This design was run with a modified .lib file in place of the original IHP SG13G2 PDK's. Gate delays, capacitances and power were changed (see the excerpt below), so these are not the results of the original IHP SG13G2. The PDK's .lef, .gds and wire RC files are unchanged.

**src/rtl/alu_ex_pkg.sv**
```systemverilog
// rtl/alu_ex_pkg.sv - funct codes, MDU state enum and funct classifiers for the EX-stage ALU
package alu_ex_pkg;

    localparam logic [5:0] F_SLL   = 6'b000000;
    localparam logic [5:0] F_SRL   = 6'b000010;
    localparam logic [5:0] F_SRA   = 6'b000011;
    localparam logic [5:0] F_SLLV  = 6'b000100;
    localparam logic [5:0] F_SRLV  = 6'b000110;
    localparam logic [5:0] F_SRAV  = 6'b000111;
    localparam logic [5:0] F_MFHI  = 6'b010000;
    localparam logic [5:0] F_MTHI  = 6'b010001;
    localparam logic [5:0] F_MFLO  = 6'b010010;
    localparam logic [5:0] F_MTLO  = 6'b010011;
    localparam logic [5:0] F_MULT  = 6'b011000;
    localparam logic [5:0] F_MULTU = 6'b011001;
    localparam logic [5:0] F_DIV   = 6'b011010;
    localparam logic [5:0] F_DIVU  = 6'b011011;
    localparam logic [5:0] F_ADD   = 6'b100000;
    localparam logic [5:0] F_ADDU  = 6'b100001;
    localparam logic [5:0] F_SUB   = 6'b100010;
    localparam logic [5:0] F_SUBU  = 6'b100011;
    localparam logic [5:0] F_AND   = 6'b100100;
    localparam logic [5:0] F_OR    = 6'b100101;
    localparam logic [5:0] F_XOR   = 6'b100110;
    localparam logic [5:0] F_NOR   = 6'b100111;
    localparam logic [5:0] F_SLT   = 6'b101010;
    localparam logic [5:0] F_SLTU  = 6'b101011;

    typedef enum logic [1:0] {
        IDLE = 2'd0,
        MUL  = 2'd1,
        DIV  = 2'd2
    } mdu_state_t;

    // Ops that start the iterative unit.
    function automatic logic is_iter_funct(input logic [5:0] f);
        return (f == F_MULT) || (f == F_MULTU) || (f == F_DIV) || (f == F_DIVU);
    endfunction

    // Ops that touch HI/LO or the iterative unit and must wait while it runs.
    function automatic logic is_hilo_funct(input logic [5:0] f);
        return is_iter_funct(f) || (f == F_MFHI) || (f == F_MFLO) ||
               (f == F_MTHI) || (f == F_MTLO);
    endfunction

endpackage

```
**src/rtl/alu_mdu_iter.sv**
```systemverilog
// rtl/alu_mdu_iter.sv - iterative shift-add multiplier / restoring divider owning HI and LO
//
// Ports:
//   clk, rst_n        clock, synchronous active-low reset
//   start             launch an iterative op (only honoured when idle)
//   is_div, is_signed op select: multiply/divide, signed/unsigned
//   op_a, op_b        rs / rt operands (dividend / divisor for divides)
//   mthi, mtlo, wdata direct HI/LO writes
//   busy              iteration in progress
//   hi, lo            architectural HI/LO
module alu_mdu_iter
    import alu_ex_pkg::*;
#(
    parameter int WIDTH = 32
) (
    input  logic             clk,
    input  logic             rst_n,
    input  logic             start,
    input  logic             is_div,
    input  logic             is_signed,
    input  logic [WIDTH-1:0] op_a,
    input  logic [WIDTH-1:0] op_b,
    input  logic             mthi,
    input  logic             mtlo,
    input  logic [WIDTH-1:0] wdata,
    output logic             busy,
    output logic [WIDTH-1:0] hi,
    output logic [WIDTH-1:0] lo
);

    localparam int CW = $clog2(WIDTH + 1);

    mdu_state_t       state, state_next;
    logic [CW-1:0]    cnt;
    // acc: upper product half / partial remainder.
    // quo: multiplier bits being consumed / dividend bits shifting out, quotient shifting in.
    logic [WIDTH-1:0] acc;
    logic [WIDTH-1:0] quo;
    logic [WIDTH-1:0] mag_b;
    logic             sign_a;
    logic             sign_b;
    logic             div_zero;

    logic             start_sign_a;
    logic             start_sign_b;
    logic [WIDTH-1:0] start_mag_a;
    logic [WIDTH-1:0] start_mag_b;

    logic [WIDTH:0]     mul_sum;
    logic [WIDTH-1:0]   mul_hi_n;
    logic [WIDTH-1:0]   mul_lo_n;
    logic [WIDTH:0]     div_shift;
    logic [WIDTH:0]     div_trial;
    logic               div_ok;
    logic [WIDTH-1:0]   div_rem_n;
    logic [WIDTH-1:0]   div_quo_n;
    logic [2*WIDTH-1:0] prod_mag;
    logic [2*WIDTH-1:0] prod_fix;
    logic [WIDTH-1:0]   quo_fix;
    logic [WIDTH-1:0]   rem_fix;
    logic               last_iter;

    assign busy      = (state != IDLE);
    assign last_iter = (cnt == CW'(1));

    // Operands are iterated as magnitudes; signs are reapplied at writeback.
    always_comb begin
        start_sign_a = is_signed && op_a[WIDTH-1];
        start_sign_b = is_signed && op_b[WIDTH-1];
        start_mag_a  = start_sign_a ? (~op_a + 1'b1) : op_a;
        start_mag_b  = start_sign_b ? (~op_b + 1'b1) : op_b;
    end

    always_comb begin
        mul_sum   = {1'b0, acc} + (quo[0] ? {1'b0, mag_b} : {(WIDTH+1){1'b0}});
        mul_hi_n  = mul_sum[WIDTH:1];
        mul_lo_n  = {mul_sum[0], quo[WIDTH-1:1]};

        // The remainder stays below the divisor, so the borrow lands in bit WIDTH.
        div_shift = {acc, quo[WIDTH-1]};
        div_trial = div_shift - {1'b0, mag_b};
        div_ok    = !div_trial[WIDTH];
        div_rem_n = div_ok ? div_trial[WIDTH-1:0] : div_shift[WIDTH-1:0];
        div_quo_n = {quo[WIDTH-2:0], div_ok};

        prod_mag  = {mul_hi_n, mul_lo_n};
        prod_fix  = (sign_a ^ sign_b) ? (~prod_mag + 1'b1) : prod_mag;
        // With a zero divisor the remainder path passes the dividend magnitude
        // through, so the dividend sign fixup restores the original dividend.
        quo_fix   = div_zero ? {WIDTH{1'b1}} :
                    ((sign_a ^ sign_b) ? (~div_quo_n + 1'b1) : div_quo_n);
        rem_fix   = sign_a ? (~div_rem_n + 1'b1) : div_rem_n;
    end

    always_comb begin
        state_next = state;
        case (state)
            IDLE:    if (start) state_next = is_div ? DIV : MUL;
            MUL:     if (last_iter) state_next = IDLE;
            DIV:     if (last_iter) state_next = IDLE;
            default: state_next = IDLE;
        endcase
    end

    always_ff @(posedge clk) begin
        if (!rst_n) begin
            state <= IDLE;
        end else begin
            state <= state_next;
        end
    end

    always_ff @(posedge clk) begin
        if (!rst_n) begin
            cnt      <= '0;
            acc      <= '0;
            quo      <= '0;
            mag_b    <= '0;
            sign_a   <= 1'b0;
            sign_b   <= 1'b0;
            div_zero <= 1'b0;
            hi       <= '0;
            lo       <= '0;
        end else begin
            case (state)
                IDLE: begin
                    if (start) begin
                        cnt      <= CW'(WIDTH);
                        acc      <= '0;
                        quo      <= start_mag_a;
                        mag_b    <= start_mag_b;
                        sign_a   <= start_sign_a;
                        sign_b   <= start_sign_b;
                        div_zero <= is_div && (op_b == '0);
                    end
                    if (mthi) hi <= wdata;
                    if (mtlo) lo <= wdata;
                end
                MUL: begin
                    cnt <= cnt - 1'b1;
                    acc <= mul_hi_n;
                    quo <= mul_lo_n;
                    if (last_iter) begin
                        hi <= prod_fix[2*WIDTH-1:WIDTH];
                        lo <= prod_fix[WIDTH-1:0];
                    end
                end
                DIV: begin
                    cnt <= cnt - 1'b1;
                    acc <= div_rem_n;
                    quo <= div_quo_n;
                    if (last_iter) begin
                        hi <= rem_fix;
                        lo <= quo_fix;
                    end
                end
                default: ;
            endcase
        end
    end

endmodule

```
**src/rtl/alu_mdu_ex.sv**
```systemverilog
// rtl/alu_mdu_ex.sv - EX-stage ALU with single-cycle R-type ops, HI/LO access and iterative MDU
//
// Ports:
//   clk, rst_n  clock, synchronous active-low reset
//   validEx     instruction in EX is real
//   funct, sa   R-type function code and shift amount
//   readRs      rs operand
//   outMuxEx    rt / forwarded operand
//   outAlu      combinational result, zeroAlu = (outAlu == 0)
//   stallEx     hold EX and earlier stages
//   mduBusy     iterative unit running
module alu_mdu_ex
    import alu_ex_pkg::*;
#(
    parameter int WIDTH = 32,
    parameter int SHW   = $clog2(WIDTH)
) (
    input  logic             clk,
    input  logic             rst_n,
    input  logic             validEx,
    input  logic [5:0]       funct,
    input  logic [SHW-1:0]   sa,
    input  logic [WIDTH-1:0] readRs,
    input  logic [WIDTH-1:0] outMuxEx,
    output logic [WIDTH-1:0] outAlu,
    output logic             zeroAlu,
    output logic             stallEx,
    output logic             mduBusy
);

    logic             accept;
    logic             start;
    logic             mthi;
    logic             mtlo;
    logic [WIDTH-1:0] hi;
    logic [WIDTH-1:0] lo;
    logic [SHW-1:0]   shamt_v;

    assign stallEx = validEx && mduBusy && is_hilo_funct(funct);
    assign accept  = validEx && !stallEx;
    assign start   = accept && is_iter_funct(funct);
    assign mthi    = accept && (funct == F_MTHI);
    assign mtlo    = accept && (funct == F_MTLO);
    assign shamt_v = readRs[SHW-1:0];

    alu_mdu_iter #(
        .WIDTH(WIDTH)
    ) u_iter (
        .clk      (clk),
        .rst_n    (rst_n),
        .start    (start),
        .is_div   (funct[1]),
        .is_signed(!funct[0]),
        .op_a     (readRs),
        .op_b     (outMuxEx),
        .mthi     (mthi),
        .mtlo     (mtlo),
        .wdata    (readRs),
        .busy     (mduBusy),
        .hi       (hi),
        .lo       (lo)
    );

    always_comb begin
        outAlu = {WIDTH{1'b1}};
        case (funct)
            F_SLL:   outAlu = outMuxEx << sa;
            F_SRL:   outAlu = outMuxEx >> sa;
            F_SRA:   outAlu = $unsigned($signed(outMuxEx) >>> sa);
            F_SLLV:  outAlu = outMuxEx << shamt_v;
            F_SRLV:  outAlu = outMuxEx >> shamt_v;
            F_SRAV:  outAlu = $unsigned($signed(outMuxEx) >>> shamt_v);
            F_ADD,
            F_ADDU:  outAlu = readRs + outMuxEx;
            F_SUB,
            F_SUBU:  outAlu = readRs - outMuxEx;
            F_AND:   outAlu = readRs & outMuxEx;
            F_OR:    outAlu = readRs | outMuxEx;
            F_XOR:   outAlu = readRs ^ outMuxEx;
            F_NOR:   outAlu = ~(readRs | outMuxEx);
            F_SLT:   outAlu = WIDTH'($signed(readRs) < $signed(outMuxEx));
            F_SLTU:  outAlu = WIDTH'(readRs < outMuxEx);
            F_MFHI:  outAlu = hi;
            F_MFLO:  outAlu = lo;
            F_MTHI,
            F_MTLO,
            F_MULT,
            F_MULTU,
            F_DIV,
            F_DIVU:  outAlu = '0;
            default: outAlu = {WIDTH{1'b1}};
        endcase
    end

    assign zeroAlu = (outAlu == '0);

endmodule

```
**config.mk**
```make
export PLATFORM = ihp-sg13g2
export DESIGN_NAME = alu_mdu_ex
export DESIGN_NICKNAME = d
export VERILOG_FILES = /design/src/rtl/alu_ex_pkg.sv /design/src/rtl/alu_mdu_iter.sv /design/src/rtl/alu_mdu_ex.sv
export SDC_FILE = /design/constraint.sdc
export NUM_CORES = 2
export LEC_CHECK = 0
export ABC_AREA = 1
export BUFFER_PORTS_ARGS = -buffer_cell sg13g2_buf_2
export CORE_ASPECT_RATIO = 0.7
export CORE_MARGIN = 18
export CORE_UTILIZATION = 40
export DETAILED_ROUTE_END_ITERATION = 6
export LIB_FILES = /design/modified/sg13g2_stdcell_typ_1p20V_25C.lib
export PLACE_DENSITY = 0.52
export SYNTH_ARGS = -nofsm -noshare
export SYNTH_HDL_FRONTEND = slang
export SYNTH_HIERARCHICAL = 1
export SYNTH_SLANG_ARGS = --single-unit
```
**constraint.sdc**
```tcl
create_clock -name clk -period 11.05 [get_ports clk]
set_input_delay 2.21 -clock clk [delete_from_list [all_inputs] [get_ports clk]]
set_output_delay 2.21 -clock clk [all_outputs]
set_load 0.005 [all_outputs]
```
**ihp-sg13g2_excerpts/config.mk**
```make
# From ihp-sg13g2/config.mk (excerpt)
# The design's config.mk overrides what is set with ?=.
export DONT_USE_CELLS += \
sg13g2_lgcp_1 \
sg13g2_sighold \
sg13g2_slgcp_1 \
sg13g2_dfrbp_2
export MIN_ROUTING_LAYER    ?= Metal2
export MAX_ROUTING_LAYER    ?= Metal5
```
**ihp-sg13g2_excerpts/tech.lef**
```lef
# From ihp-sg13g2/lef/sg13g2_tech.lef (excerpt)
LAYER Metal2
  TYPE ROUTING ;
  DIRECTION VERTICAL ;
  PITCH 0.48 ;
  WIDTH 0.20 ;
END Metal2
LAYER Metal3
  TYPE ROUTING ;
  DIRECTION HORIZONTAL ;
  PITCH 0.42 ;
  WIDTH 0.20 ;
END Metal3
LAYER Metal4
  TYPE ROUTING ;
  DIRECTION VERTICAL ;
  PITCH 0.48 ;
  WIDTH 0.20 ;
END Metal4
LAYER Metal5
  TYPE ROUTING ;
  DIRECTION HORIZONTAL ;
  PITCH 0.42 ;
  WIDTH 0.20 ;
END Metal5
# From ihp-sg13g2/lef/sg13g2_stdcell.lef (excerpt)
SITE CoreSite
  CLASS CORE ;
  SIZE 0.48 BY 3.78 ;
END CoreSite
```
**ihp-sg13g2_excerpts/setRC.tcl**
```tcl
# From ihp-sg13g2/setRC.tcl (excerpt)
# kohm/um and pF/um, for estimates until the routed wires are extracted.
set_layer_rc -layer Metal2 -resistance 2.53519E-03 -capacitance 1.69121E-04
set_layer_rc -layer Metal3 -resistance 1.54329E-03 -capacitance 1.82832E-04
set_layer_rc -layer Metal4 -resistance 6.31424E-04 -capacitance 1.66454E-04
set_layer_rc -layer Metal5 -resistance 6.84051E-04 -capacitance 8.57431E-05
set_wire_rc -signal -resistance 2.07259E-03 -capacitance 1.73072E-04
set_wire_rc -clock -resistance 2.48603E-03 -capacitance 1.44812E-04
```
**ihp-sg13g2_excerpts/modified/cells.lib**
```liberty
/* Modified .lib (not the original IHP SG13G2 values) */
/* Excerpt of the modified library that the flow read. It holds, for a selection of cell families,
   the type with the most total area after synthesis. It also covers part of the worst setup path
   after synthesis. Some of that path's arcs have their delay table, with only the index points near
   the path's slews and loads. The other tables are samples, cut to their first index points. Other
   cells, attributes and tables are omitted. */
/* /design/modified/sg13g2_stdcell_typ_1p20V_25C.lib (modified) */
library (sg13g2_stdcell_typ_1p20V_25C) {
  delay_model : table_lookup;
  capacitive_load_unit (1,pf);
  leakage_power_unit : "1pW";
  time_unit : "1ns";
  voltage_unit : "1V";
  nom_voltage : 1.2;
  power_lut_template (POWER_7x7ds1) {
    variable_1 : input_transition_time;
    variable_2 : total_output_net_capacitance;
  }
  lu_table_template (TIMING_DELAY_7x7ds1) {
    variable_1 : input_net_transition;
    variable_2 : total_output_net_capacitance;
  }
  power_lut_template (passive_POWER_7x1ds1) {
    variable_1 : input_transition_time;
  }
  cell (sg13g2_a21oi_1) {
    area : 9.072;
    cell_leakage_power : 61.8176;
    pin (Y) {
      direction : "output";
      function : "!((A1*A2)+B1)";
      timing () {
        related_pin : "A1";
        timing_sense : negative_unate;
        timing_type : combinational;
        cell_rise (TIMING_DELAY_7x7ds1) {
          index_1 ("0.0186, 0.0966, 0.174");
          index_2 ("0.001, 0.0234");
          values ( \
            "0.0544158, 0.207295", \
            "0.0842714, 0.244948", \
            "0.100614, 0.276604" \
          );
        }
      }
    }
    pin (A1) {
      direction : "input";
      capacitance : 0.00220016;
      rise_capacitance : 0.00217972;
      fall_capacitance : 0.0022206;
    }
    pin (A2) {
      direction : "input";
      capacitance : 0.00222613;
      rise_capacitance : 0.00225995;
      fall_capacitance : 0.00219231;
    }
    pin (B1) {
      direction : "input";
      capacitance : 0.00210115;
      rise_capacitance : 0.00215262;
      fall_capacitance : 0.00204969;
    }
  }
  cell (sg13g2_and2_1) {
    area : 9.072;
    cell_leakage_power : 134.858;
    pin (X) {
      direction : "output";
      function : "(A*B)";
      timing () {
        related_pin : "A";
        timing_sense : positive_unate;
        timing_type : combinational;
        cell_rise (TIMING_DELAY_7x7ds1) {
          index_1 ("0.0186, 0.0966, 0.174");
          index_2 ("0.001, 0.0234, 0.039");
          values ( \
            "0.0742532, 0.151292, 0.200239", \
            "0.110306, 0.188434, 0.237297", \
            "0.133964, 0.213018, 0.262134" \
          );
        }
      }
    }
    pin (A) {
      direction : "input";
      capacitance : 0.00223745;
      rise_capacitance : 0.00223905;
      fall_capacitance : 0.00223585;
    }
    pin (B) {
      direction : "input";
      capacitance : 0.00223179;
      rise_capacitance : 0.00227876;
      fall_capacitance : 0.00218481;
    }
  }
  cell (sg13g2_buf_1) {
    area : 7.2576;
    cell_leakage_power : 82.7377;
    pin (X) {
      direction : "output";
      function : "A";
    }
    pin (A) {
      direction : "input";
      capacitance : 0.00165227;
      rise_capacitance : 0.00167369;
      fall_capacitance : 0.00163086;
    }
  }
  cell (sg13g2_buf_4) {
    area : 14.5152;
    pin (X) {
      direction : "output";
      function : "A";
      timing () {
        related_pin : "A";
        timing_sense : positive_unate;
        timing_type : combinational;
        cell_fall (TIMING_DELAY_7x7ds1) {
          index_1 ("0.0186, 0.0966");
          index_2 ("0.001, 0.0936, 0.156");
          values ( \
            "0.0580735, 0.117781, 0.150715", \
            "0.0928559, 0.153501, 0.186581" \
          );
        }
      }
    }
    pin (A) {
      direction : "input";
      capacitance : 0.00270257;
      rise_capacitance : 0.00281722;
      fall_capacitance : 0.00258793;
    }
  }
  cell (sg13g2_dfrbpq_1) {
    area : 48.9888;
    cell_leakage_power : 362.466;
    pin (Q) {
      direction : "output";
      function : "IQ";
      timing () {
        related_pin : "CLK";
        timing_sense : non_unate;
        timing_type : rising_edge;
        cell_rise (TIMING_DELAY_7x7ds1) {
          index_1 ("0.0186, 0.0966");
          index_2 ("0.001, 0.0234");
          values ( \
            "0.171943, 0.243712", \
            "0.213271, 0.285672" \
          );
        }
      }
    }
    pin (CLK) {
      direction : "input";
      capacitance : 0.0026035;
      rise_capacitance : 0.00279119;
      fall_capacitance : 0.00238453;
      internal_power () {
        rise_power (passive_POWER_7x1ds1) {
          index_1 ("0.0186, 0.0966");
          values ( \
            "0.0101631, 0.00980766" \
          );
        }
      }
    }
    pin (D) {
      direction : "input";
      capacitance : 0.00133444;
      rise_capacitance : 0.00132496;
      fall_capacitance : 0.00134394;
    }
    pin (RESET_B) {
      direction : "input";
      capacitance : 0.00478146;
      rise_capacitance : 0.00479079;
      fall_capacitance : 0.00477368;
    }
    ff (IQ,IQN) {
      clear : "RESET_B'";
      clocked_on : "CLK";
      next_state : "D";
    }
  }
  cell (sg13g2_inv_1) {
    area : 5.4432;
    cell_leakage_power : 40.9521;
    pin (Y) {
      direction : "output";
      function : "!(A)";
    }
    pin (A) {
      direction : "input";
      capacitance : 0.0025807;
      rise_capacitance : 0.00262728;
      fall_capacitance : 0.00253414;
    }
  }
  cell (sg13g2_inv_4) {
    area : 10.8864;
    pin (Y) {
      direction : "output";
      function : "!(A)";
      timing () {
        related_pin : "A";
        timing_sense : negative_unate;
        timing_type : combinational;
        cell_rise (TIMING_DELAY_7x7ds1) {
          index_1 ("0.0186, 0.0966");
          index_2 ("0.001, 0.0936");
          values ( \
            "0.0130338, 0.0658395", \
            "0.0242315, 0.0989227" \
          );
        }
      }
    }
    pin (A) {
      direction : "input";
      capacitance : 0.010099;
      rise_capacitance : 0.0102801;
      fall_capacitance : 0.00991782;
    }
  }
  cell (sg13g2_mux2_1) {
    area : 18.144;
    cell_leakage_power : 118.243;
    pin (X) {
      direction : "output";
      function : "(!S*A0)+(S*A1)";
      timing () {
        related_pin : "A0";
        timing_sense : positive_unate;
        timing_type : combinational;
        cell_rise (TIMING_DELAY_7x7ds1) {
          index_1 ("0.0186, 0.0966");
          index_2 ("0.001, 0.0234");
          values ( \
            "0.104979, 0.198819", \
            "0.152169, 0.246451" \
          );
        }
      }
    }
    pin (A0) {
      direction : "input";
      capacitance : 0.00291958;
      rise_capacitance : 0.00296416;
      fall_capacitance : 0.00287498;
    }
    pin (A1) {
      direction : "input";
      capacitance : 0.00302884;
      rise_capacitance : 0.00307325;
      fall_capacitance : 0.00298444;
    }
    pin (S) {
      direction : "input";
      capacitance : 0.00530283;
      rise_capacitance : 0.00535142;
      fall_capacitance : 0.00525423;
    }
  }
  cell (sg13g2_nand2_1) {
    area : 7.2576;
    cell_leakage_power : 56.8719;
    pin (Y) {
      direction : "output";
      function : "!(A*B)";
      internal_power () {
        related_pin : "B";
        rise_power (POWER_7x7ds1) {
          index_1 ("0.0186, 0.0966");
          index_2 ("0.001, 0.0234, 0.039");
          values ( \
            "0.00203324, 0.00218702, 0.0021613", \
            "0.00187423, 0.00204513, 0.00205055" \
          );
        }
      }
    }
    pin (A) {
      direction : "input";
      capacitance : 0.00199129;
      rise_capacitance : 0.00202007;
      fall_capacitance : 0.00196251;
    }
    pin (B) {
      direction : "input";
      capacitance : 0.0020549;
      rise_capacitance : 0.00213626;
      fall_capacitance : 0.00197354;
    }
  }
  cell (sg13g2_nand2_2) {
    area : 10.8864;
    pin (Y) {
      direction : "output";
      function : "!(A*B)";
      timing () {
        related_pin : "A";
        timing_sense : negative_unate;
        timing_type : combinational;
        cell_rise (TIMING_DELAY_7x7ds1) {
          index_1 ("0.0186, 0.0966, 0.174");
          index_2 ("0.001, 0.0468");
          values ( \
            "0.021467, 0.0910278", \
            "0.0409205, 0.13582", \
            "0.05032, 0.171111" \
          );
        }
      }
    }
    pin (A) {
      direction : "input";
      capacitance : 0.00385822;
      rise_capacitance : 0.00392211;
      fall_capacitance : 0.00379433;
    }
    pin (B) {
      direction : "input";
      capacitance : 0.00394206;
      rise_capacitance : 0.00410709;
      fall_capacitance : 0.00377703;
    }
  }
  cell (sg13g2_nor2_1) {
    area : 7.2576;
    cell_leakage_power : 56.388;
    pin (Y) {
      direction : "output";
      function : "!(A+B)";
      internal_power () {
        related_pin : "B";
        rise_power (POWER_7x7ds1) {
          index_1 ("0.0186, 0.0966");
          index_2 ("0.001, 0.0234, 0.039");
          values ( \
            "0.00289849, 0.00344062, 0.00344388", \
            "0.00279025, 0.00311195, 0.00315804" \
          );
        }
      }
    }
    pin (A) {
      direction : "input";
      capacitance : 0.00310149;
      rise_capacitance : 0.00307242;
      fall_capacitance : 0.00313056;
    }
    pin (B) {
      direction : "input";
      capacitance : 0.00297744;
      rise_capacitance : 0.00305263;
      fall_capacitance : 0.00290225;
    }
  }
  cell (sg13g2_nor3_2) {
    area : 16.3296;
    pin (Y) {
      direction : "output";
      function : "!(A+B+C)";
      timing () {
        related_pin : "C";
        timing_sense : negative_unate;
        timing_type : combinational;
        cell_rise (TIMING_DELAY_7x7ds1) {
          index_1 ("0.0186, 0.0966, 0.174");
          index_2 ("0.001, 0.0468");
          values ( \
            "0.043983, 0.24085", \
            "0.066051, 0.268697", \
            "0.0796015, 0.297776" \
          );
        }
      }
    }
    pin (A) {
      direction : "input";
      capacitance : 0.00587488;
      rise_capacitance : 0.00580779;
      fall_capacitance : 0.00594198;
    }
    pin (B) {
      direction : "input";
      capacitance : 0.00586684;
      rise_capacitance : 0.00586515;
      fall_capacitance : 0.00586851;
    }
    pin (C) {
      direction : "input";
      capacitance : 0.00568329;
      rise_capacitance : 0.00585801;
      fall_capacitance : 0.00550855;
    }
  }
  cell (sg13g2_o21ai_1) {
    area : 9.072;
    cell_leakage_power : 77.2504;
    pin (Y) {
      direction : "output";
      function : "!((A1+A2)*B1)";
      timing () {
        related_pin : "A1";
        timing_sense : negative_unate;
        timing_type : combinational;
        cell_rise (TIMING_DELAY_7x7ds1) {
          index_1 ("0.0186, 0.0966");
          index_2 ("0.001, 0.0234, 0.039");
          values ( \
            "0.0875624, 0.292951, 0.433589", \
            "0.124906, 0.335402, 0.47641" \
          );
        }
      }
    }
    pin (A1) {
      direction : "input";
      capacitance : 0.00316926;
      rise_capacitance : 0.00325633;
      fall_capacitance : 0.00308218;
    }
    pin (A2) {
      direction : "input";
      capacitance : 0.00314016;
      rise_capacitance : 0.00331589;
      fall_capacitance : 0.00296444;
    }
    pin (B1) {
      direction : "input";
      capacitance : 0.00301705;
      rise_capacitance : 0.00310164;
      fall_capacitance : 0.00293246;
    }
  }
  cell (sg13g2_or2_1) {
    area : 9.072;
    cell_leakage_power : 95.3628;
    pin (X) {
      direction : "output";
      function : "(A+B)";
      timing () {
        related_pin : "A";
        timing_sense : positive_unate;
        timing_type : combinational;
        cell_rise (TIMING_DELAY_7x7ds1) {
          index_1 ("0.0186, 0.0966, 0.174");
          index_2 ("0.001, 0.0234");
          values ( \
            "0.0653854, 0.141916", \
            "0.108495, 0.185632", \
            "0.136297, 0.214442" \
          );
        }
      }
    }
    pin (A) {
      direction : "input";
      capacitance : 0.00175281;
      rise_capacitance : 0.0017461;
      fall_capacitance : 0.00175951;
    }
    pin (B) {
      direction : "input";
      capacitance : 0.00163096;
      rise_capacitance : 0.00166776;
      fall_capacitance : 0.00159414;
    }
  }
  cell (sg13g2_tiehi) {
    area : 7.2576;
    cell_leakage_power : 39.4849;
    pin (L_HI) {
      direction : "output";
      function : "1";
    }
  }
  cell (sg13g2_xnor2_1) {
    area : 14.5152;
    cell_leakage_power : 97.3835;
    pin (Y) {
      direction : "output";
      function : "!(A^B)";
      timing () {
        related_pin : "A";
        timing_sense : non_unate;
        timing_type : combinational;
        cell_rise (TIMING_DELAY_7x7ds1) {
          index_1 ("0.0186, 0.0966");
          index_2 ("0.001, 0.0234");
          values ( \
            "0.0429729, 0.147268", \
            "0.0647309, 0.172681" \
          );
        }
      }
    }
    pin (A) {
      direction : "input";
      capacitance : 0.0047223;
      rise_capacitance : 0.00475018;
      fall_capacitance : 0.00469442;
    }
    pin (B) {
      direction : "input";
      capacitance : 0.00427418;
      rise_capacitance : 0.00429207;
      fall_capacitance : 0.00425629;
    }
  }
}
```
# results with the modified .lib
# The excerpt's cells in the synthesized netlist
[synth_cells_by_type] cell="dfrbpq_1" n=171 total_area_um2=8377.1
[synth_cells_by_type] cell="nand2_1" n=952 total_area_um2=6909.2
[synth_cells_by_type] cell="nor2_1" n=513 total_area_um2=3723.1
[synth_cells_by_type] cell="inv_1" n=525 total_area_um2=2857.7
[synth_cells_by_type] cell="o21ai_1" n=271 total_area_um2=2458.5
[synth_cells_by_type] cell="a21oi_1" n=263 total_area_um2=2385.9
[synth_cells_by_type] cell="nand2_2" n=217 total_area_um2=2362.3
[synth_cells_by_type] cell="xnor2_1" n=121 total_area_um2=1756.3
[synth_cells_by_type] cell="buf_1" n=231 total_area_um2=1676.5
[synth_cells_by_type] cell="buf_4" n=65 total_area_um2=943.5
[synth_cells_by_type] cell="and2_1" n=23 total_area_um2=208.7
[synth_cells_by_type] cell="nor3_2" n=9 total_area_um2=147.0
[synth_cells_by_type] cell="inv_4" n=9 total_area_um2=98.0
[synth_cells_by_type] cell="mux2_1" n=3 total_area_um2=54.4
[synth_cells_by_type] cell="or2_1" n=6 total_area_um2=54.4
[synth_cells_by_type] cell="tiehi" n=1 total_area_um2=7.3
[synth_cells_by_type] cell="types not in the excerpt (25)" n=1605 total_area_um2=18070.0
[synth_cells_by_type] cell="all cells" n=4985 total_area_um2=52090.0

# Worst setup path after synthesis, arc by arc
# OpenSTA, ideal clock, no wires.
[synth_launch] path_type="input -> output" input_arrival_ns=2.2100
[synth_path_arcs] cell="buf_16" arc="A to X" edge_in_out="fall to fall" in_slew_ns=0.0000 fanout=4 output_load_pF=0.0161 arc_delay_ns=0.0530
[synth_path_arcs] cell="nor3_2" arc="A to Y" edge_in_out="fall to rise" in_slew_ns=0.0171 fanout=5 output_load_pF=0.0139 arc_delay_ns=0.1206
[synth_path_arcs] cell="nand3_1" arc="A to Y" edge_in_out="rise to fall" in_slew_ns=0.1163 fanout=1 output_load_pF=0.0026 arc_delay_ns=0.0886
[synth_path_arcs] cell="buf_4" arc="A to X" edge_in_out="fall to fall" in_slew_ns=0.0666 fanout=8 output_load_pF=0.0265 arc_delay_ns=0.0960
[synth_path_arcs] cell="inv_4" arc="A to Y" edge_in_out="fall to rise" in_slew_ns=0.0338 fanout=3 output_load_pF=0.0090 arc_delay_ns=0.0201
[synth_path_arcs] cell="nand2_2" arc="A to Y" edge_in_out="rise to fall" in_slew_ns=0.0154 fanout=1 output_load_pF=0.0038 arc_delay_ns=0.0346
[synth_path_arcs] cell="nand2_2" arc="A to Y" edge_in_out="fall to rise" in_slew_ns=0.0253 fanout=1 output_load_pF=0.0064 arc_delay_ns=0.0315
[synth_path_arcs] cell="buf_8" arc="A to X" edge_in_out="rise to rise" in_slew_ns=0.0319 fanout=8 output_load_pF=0.0390 arc_delay_ns=0.0718
[synth_path_arcs] cell="inv_8" arc="A to Y" edge_in_out="rise to fall" in_slew_ns=0.0310 fanout=3 output_load_pF=0.0162 arc_delay_ns=0.0182
[synth_path_arcs] cell="buf_16" arc="A to X" edge_in_out="fall to fall" in_slew_ns=0.0115 fanout=10 output_load_pF=0.0299 arc_delay_ns=0.0604
[synth_path_arcs] cell="buf_16" arc="A to X" edge_in_out="fall to fall" in_slew_ns=0.0199 fanout=10 output_load_pF=0.0249 arc_delay_ns=0.0632
[synth_path_arcs] cell="nand2_2" arc="A to Y" edge_in_out="fall to rise" in_slew_ns=0.0193 fanout=2 output_load_pF=0.0040 arc_delay_ns=0.0262
[synth_path_arcs] cell="[7 not listed]"
[synth_path_arcs] cell="nand3_1" arc="A to Y" edge_in_out="rise to fall" in_slew_ns=0.0361 fanout=2 output_load_pF=0.0109 arc_delay_ns=0.1169
[synth_path_arcs] cell="nor3_2" arc="A to Y" edge_in_out="fall to rise" in_slew_ns=0.1202 fanout=1 output_load_pF=0.0020 arc_delay_ns=0.0989
[synth_path_arcs] cell="nand3_1" arc="A to Y" edge_in_out="rise to fall" in_slew_ns=0.0533 fanout=1 output_load_pF=0.0056 arc_delay_ns=0.0883
[synth_path_arcs] cell="nor2_2" arc="B to Y" edge_in_out="fall to rise" in_slew_ns=0.0791 fanout=1 output_load_pF=0.0039 arc_delay_ns=0.0544
[synth_path_arcs] cell="nand2_2" arc="A to Y" edge_in_out="rise to fall" in_slew_ns=0.0435 fanout=1 output_load_pF=0.0056 arc_delay_ns=0.0474
[synth_path_arcs] cell="nor2_2" arc="B to Y" edge_in_out="fall to rise" in_slew_ns=0.0355 fanout=1 output_load_pF=0.0039 arc_delay_ns=0.0426
[synth_path_arcs] cell="nand2_2" arc="A to Y" edge_in_out="rise to fall" in_slew_ns=0.0356 fanout=1 output_load_pF=0.0056 arc_delay_ns=0.0449
[synth_path_arcs] cell="nor2_2" arc="B to Y" edge_in_out="fall to rise" in_slew_ns=0.0345 fanout=1 output_load_pF=0.0041 arc_delay_ns=0.0428
[synth_path_arcs] cell="nand2_2" arc="B to Y" edge_in_out="rise to fall" in_slew_ns=0.0366 fanout=1 output_load_pF=0.0055 arc_delay_ns=0.0516
[synth_path_arcs] cell="nor3_2" arc="C to Y" edge_in_out="fall to rise" in_slew_ns=0.0358 fanout=1 output_load_pF=0.0020 arc_delay_ns=0.0532
[synth_path_arcs] cell="nand3_1" arc="A to Y" edge_in_out="rise to fall" in_slew_ns=0.0535 fanout=1 output_load_pF=0.0056 arc_delay_ns=0.0884
[synth_path_arcs] cell="nor2_2" arc="B to Y" edge_in_out="fall to rise" in_slew_ns=0.0792 fanout=1 output_load_pF=0.0050 arc_delay_ns=0.0580
[synth_path_end] t_arrival_ns=4.1309 required_time_ns=8.8400 slack_ns=4.7091

# results with the modified .lib
==> results <==
- The flow ran to the end, but the final reports show violations.
- The checks that failed: max-fanout violations.
- The number of vias in the routed layout is roughly 33000.
- Of the available clock period, the critical path in the final layout requires 72.6%.
- The maximum clock skew at final layout is 0.00789 ns.
- Counting along the longest clock path gives a buffer depth of 3.
- The commonest cells after synthesis are 952 x nand2_1, 618 x nand3_1, 525 x inv_1.
- Of the cells placed in the final design, the portion with a size suffix greater than 1 is between 10 and 15%.
- In the routed design, unresolved DRC markers number 0.
- The summed instance area of the synthesized netlist is between 0.05 and 0.06 mm2.
- The post-synthesis cell type count is 41.
- In this run the remaining antenna-violating nets after routing total 0.
- The count of mapped cells out of synthesis is 4985.
- The total negative slack for setup checks is 0 ns.
- The congestion estimate from routability-driven global placement came to 0.635.
- TritonCTS built the clock tree.
- The count of buffers from port buffering is 112.
- 0 antenna diodes ended up in the layout.
- The buffer type at the clock tree root is buf_16.
- Averaged over all synthesized cells, the footprint is 10.4 um2.
- After legalization and detailed placement, the total HPWL measured 148 mm.
- The detailed-route wire length per cell is 32.5 um.
- The insertion delay to the later sink of the worst-skew pair is 0.25 ns.
- The sort of element at the end of the critical path is an output port.
- The standby leakage power is between 3000 and 4000 nW.
- The number of detailed-route iterations in the first pass is 5.
- The total I/O pin count is about 110.
- For this run, the number of Yosys warnings is 4.
- The source of the worst register-to-register timing path is u_iter/quo[31].
- Entering global routing, the biggest net connects 17 pins.
- After synthesis, the largest area contributor takes up approximately 16% of total cell area.
- For the pin with the worst max-slew slack, the measured transition is 0.521 ns.
- The worst slew margin relative to its limit is 79.2%.
- The kind of critical path is in2out.
- Along the worst path, the maximum fanout reaches 8.
- The combinational group share of total power is a little over a third.
- Max-cap violations in this run came to 0.
- The count of endpoints failing hold in the final timing report is 0.
- The total number of placement rows is 79.
- In the synthesized netlist the dominant register cell turns out to be dfrbpq_1.
- The peak-usage layer in the global routing report is Metal3.
- In this run, post-CTS repair resized a total of 0 instances.
- After filler insertion, the fill cell instance count of the layout stands at just under 9000.
- The hold path startpoint is u_iter/sign_b.
- The cell with the most instances after synthesis is nand2_1.
- With fillers left out, the area of the finished cells amounts to 0.0534 mm2.
- The number of sinks handled by clock tree synthesis is 171.
- The starting density of the core is 40.5%.
- The number of violations reported at the end of detailed-routing iteration 0 is 2387.
- The worst hold path belongs to the class reg2reg.
- The post-detailed-routing wire length is 171 mm.
- The clock network accounts for 33.3% of the total power.
- The kind of launch point of the worst setup path is a primary input.
- The vertical extent of the die is 338 um.
- The clock transition at the registers of the reported paths is approximately 0.020 ns.
- Of the total power, the share spent switching nets is 32.8%.
- Power spread over the standard cell area amounts to 53.8 mW/mm2.
- Setup repair after global routing left no endpoint under its margin.
- For this run, the register share of the synthesized area comes to 16.1%.
- Global routing finished with a remaining overflow of 0.
- Post-CTS timing repair inserted 0 buffers for setup.
- The post-place instance area is approximately 0.05 mm2.
- The Metal2 track demand over resource in global routing is between 20% and 30%.
- For this run, global-route usage on Metal4 was measured as 0.364%.
- The maximum vdd drop is between 2 and 2.5 mV.
- For this run, the slowest stage of the critical path takes 0.38 ns.
- Global routing used 13.6% of the available tracks across all layers.
- The first global-routing pass estimated about 240 mm of wire.
- Sorting the synthesized cells by area gives the leading types as dfrbpq_1 16%, nand2_1 13%, nand3_1 11%.
- The count of final max-slew check failures is 0.
- The die is ~470 um wide.
- Counting flops and latches in the post-synthesis netlist gives approximately 170.
- The launching instance or port of the critical path is funct[1].
- The CTS buffer count is 49.
- The slowest stage of the critical path is the nand3_1 cell.
- The max-fanout violation count is 1.
- The arrival time at the worst endpoint is between 5 and 6 ns.
- The H-tree was split into 5 levels.
- The growth of design area from synthesis to finish is 2.48%.
- The core region is 0.129 mm2.
- In this run, post-CTS hold repair placed 0 buffers.
- The internal cell power is 0.00193 W.
- The number of setup violations in the final report is 0.
- The worst path needs 8.02 ns of the cycle, external delays included.
- dfrbpq_1 takes more of the synthesized area than any other cell.
- The average via count per standard cell is 6.34.
- The number of global-route vias before repair is 33270.
- At the end of the flow, the number of nets in the layout was 5313.
- The number of tapcells is 0.
- Global routing consumed, on the Metal3 layer, approximately 28% of the routing resources.
- The die covers 0.158 mm2.
- For the worst setup path, the data required time is 8.84 ns.
- Static timing analysis puts the maximum clock frequency at 0.125 GHz.
- The number of antenna violations at the first check in global routing was 0.
- Of the total power, registers draw a little under a third.
- The power dissipated by switching net loads is ~0.00094 W.
==> flip-flops by register name (all words and copies together), names as in the netlist <==
name / count
u_iter/sign_b: 1
u_iter/lo: 32
u_iter/acc: 32
u_iter/state: 2
u_iter/mag_b: 32
u_iter/hi: 32
u_iter/sign_a: 1
u_iter/quo: 32
u_iter/cnt: 6
u_iter/div_zero: 1
==> cells by family after synthesis <==
family / share of synthesized area (%)
simple gates: 47.1
compound gates: 14.8
xor+xnor: 4.12
other cells: 0.0139
buf+inv: 17.7
flops: 16.1
mux: 0.104
==> layout make-up <==
cell class	count	area [um2]	area share (%)
tie	171	1240	2.32
multi-input combinational	3794	34500	64.6
clock buffer	60	2380	4.46
sequential	171	8380	15.7
timing repair buffer	471	3620	6.78
inverter	577	3290	6.16
==> metrics by stage <==
step	utilization (%)	worst slack [ns]	instances	hold WS, ns	total power (W)
after floorplan	-	4.71	5155	0.288	0.00168
after global placement	39.6	3.08	5184	0.298	0.00188
after detailed placement	39.6	3.11	5184	0.302	0.00189
after CTS	41.5	3.10	5244	0.308	0.00285
after global routing	41.5	2.76	5244	0.312	0.00300
final	41.5	3.03	5244	0.313	0.00287
==> routing by layer <==
layer	vias to the layer above	share of wire (%)	routed length (um)
Metal4	129	3.4	5840
Metal3	950	55	93800
Metal2	15640	40	67900
Metal1	16548	-	-
Metal5	-	1.8	3030
==> worst max-delay path: cells and delay by family <==
kind / cells / cell delay [ns]
AO/OA/AOI/OAI: 3 / 0.48
buffers and inverters: 7 / 1.00
AND/OR/NAND/NOR: 19 / 2.12
==> power groups by stage <==
| stage | clock, W | sequential, W | combinational [W] |
|---|---|---|---|
| floorplan | 0 | 0.000845 | 0.000835 |
| global placement | 0 | 0.000877 | 0.00101 |
| detailed placement | 0 | 0.000876 | 0.00101 |
| CTS | 0.000960 | 0.000871 | 0.00102 |
| global route | 0.000988 | 0.000876 | 0.00114 |
| finish | 0.000957 | 0.000873 | 0.00104 |
==> path summary, 6_finish.rpt <==
path	to	slack, ns	cells after the start
setup reg to reg	u_iter/hi[25]	5.72	52
setup / recovery	zeroAlu	3.03	29
hold / removal	u_iter/sign_b	0.31	2
hold reg to reg	u_iter/sign_b	0.31	2
==> layout by cell type (no fill, tap or decap), types with 16 or more instances in the layout <==
master	Yosys	layout
nand2_1	952	952
nand3_1	618	618
inv_1	525	525
nor2_1	513	513
buf_1	231	359
o21ai_1	271	271
a21oi_1	263	263
nand2_2	217	217
dfrbpq_1	171	171
tiehi	1	171
nor3_1	140	140
xnor2_1	121	121
a221oi_1	116	116
nand2b_1	112	112
buf_2	48	112
nor2b_1	104	104
nor2_2	59	59
nand4_1	55	55
buf_16	27	49
a21o_1	43	43
inv_2	41	41
a22oi_1	37	37
nor4_1	36	36
nand3b_1	28	28
xor2_1	27	27
and2_1	23	23
a21oi_2	16	16
(Power assumes the default switching activity.)
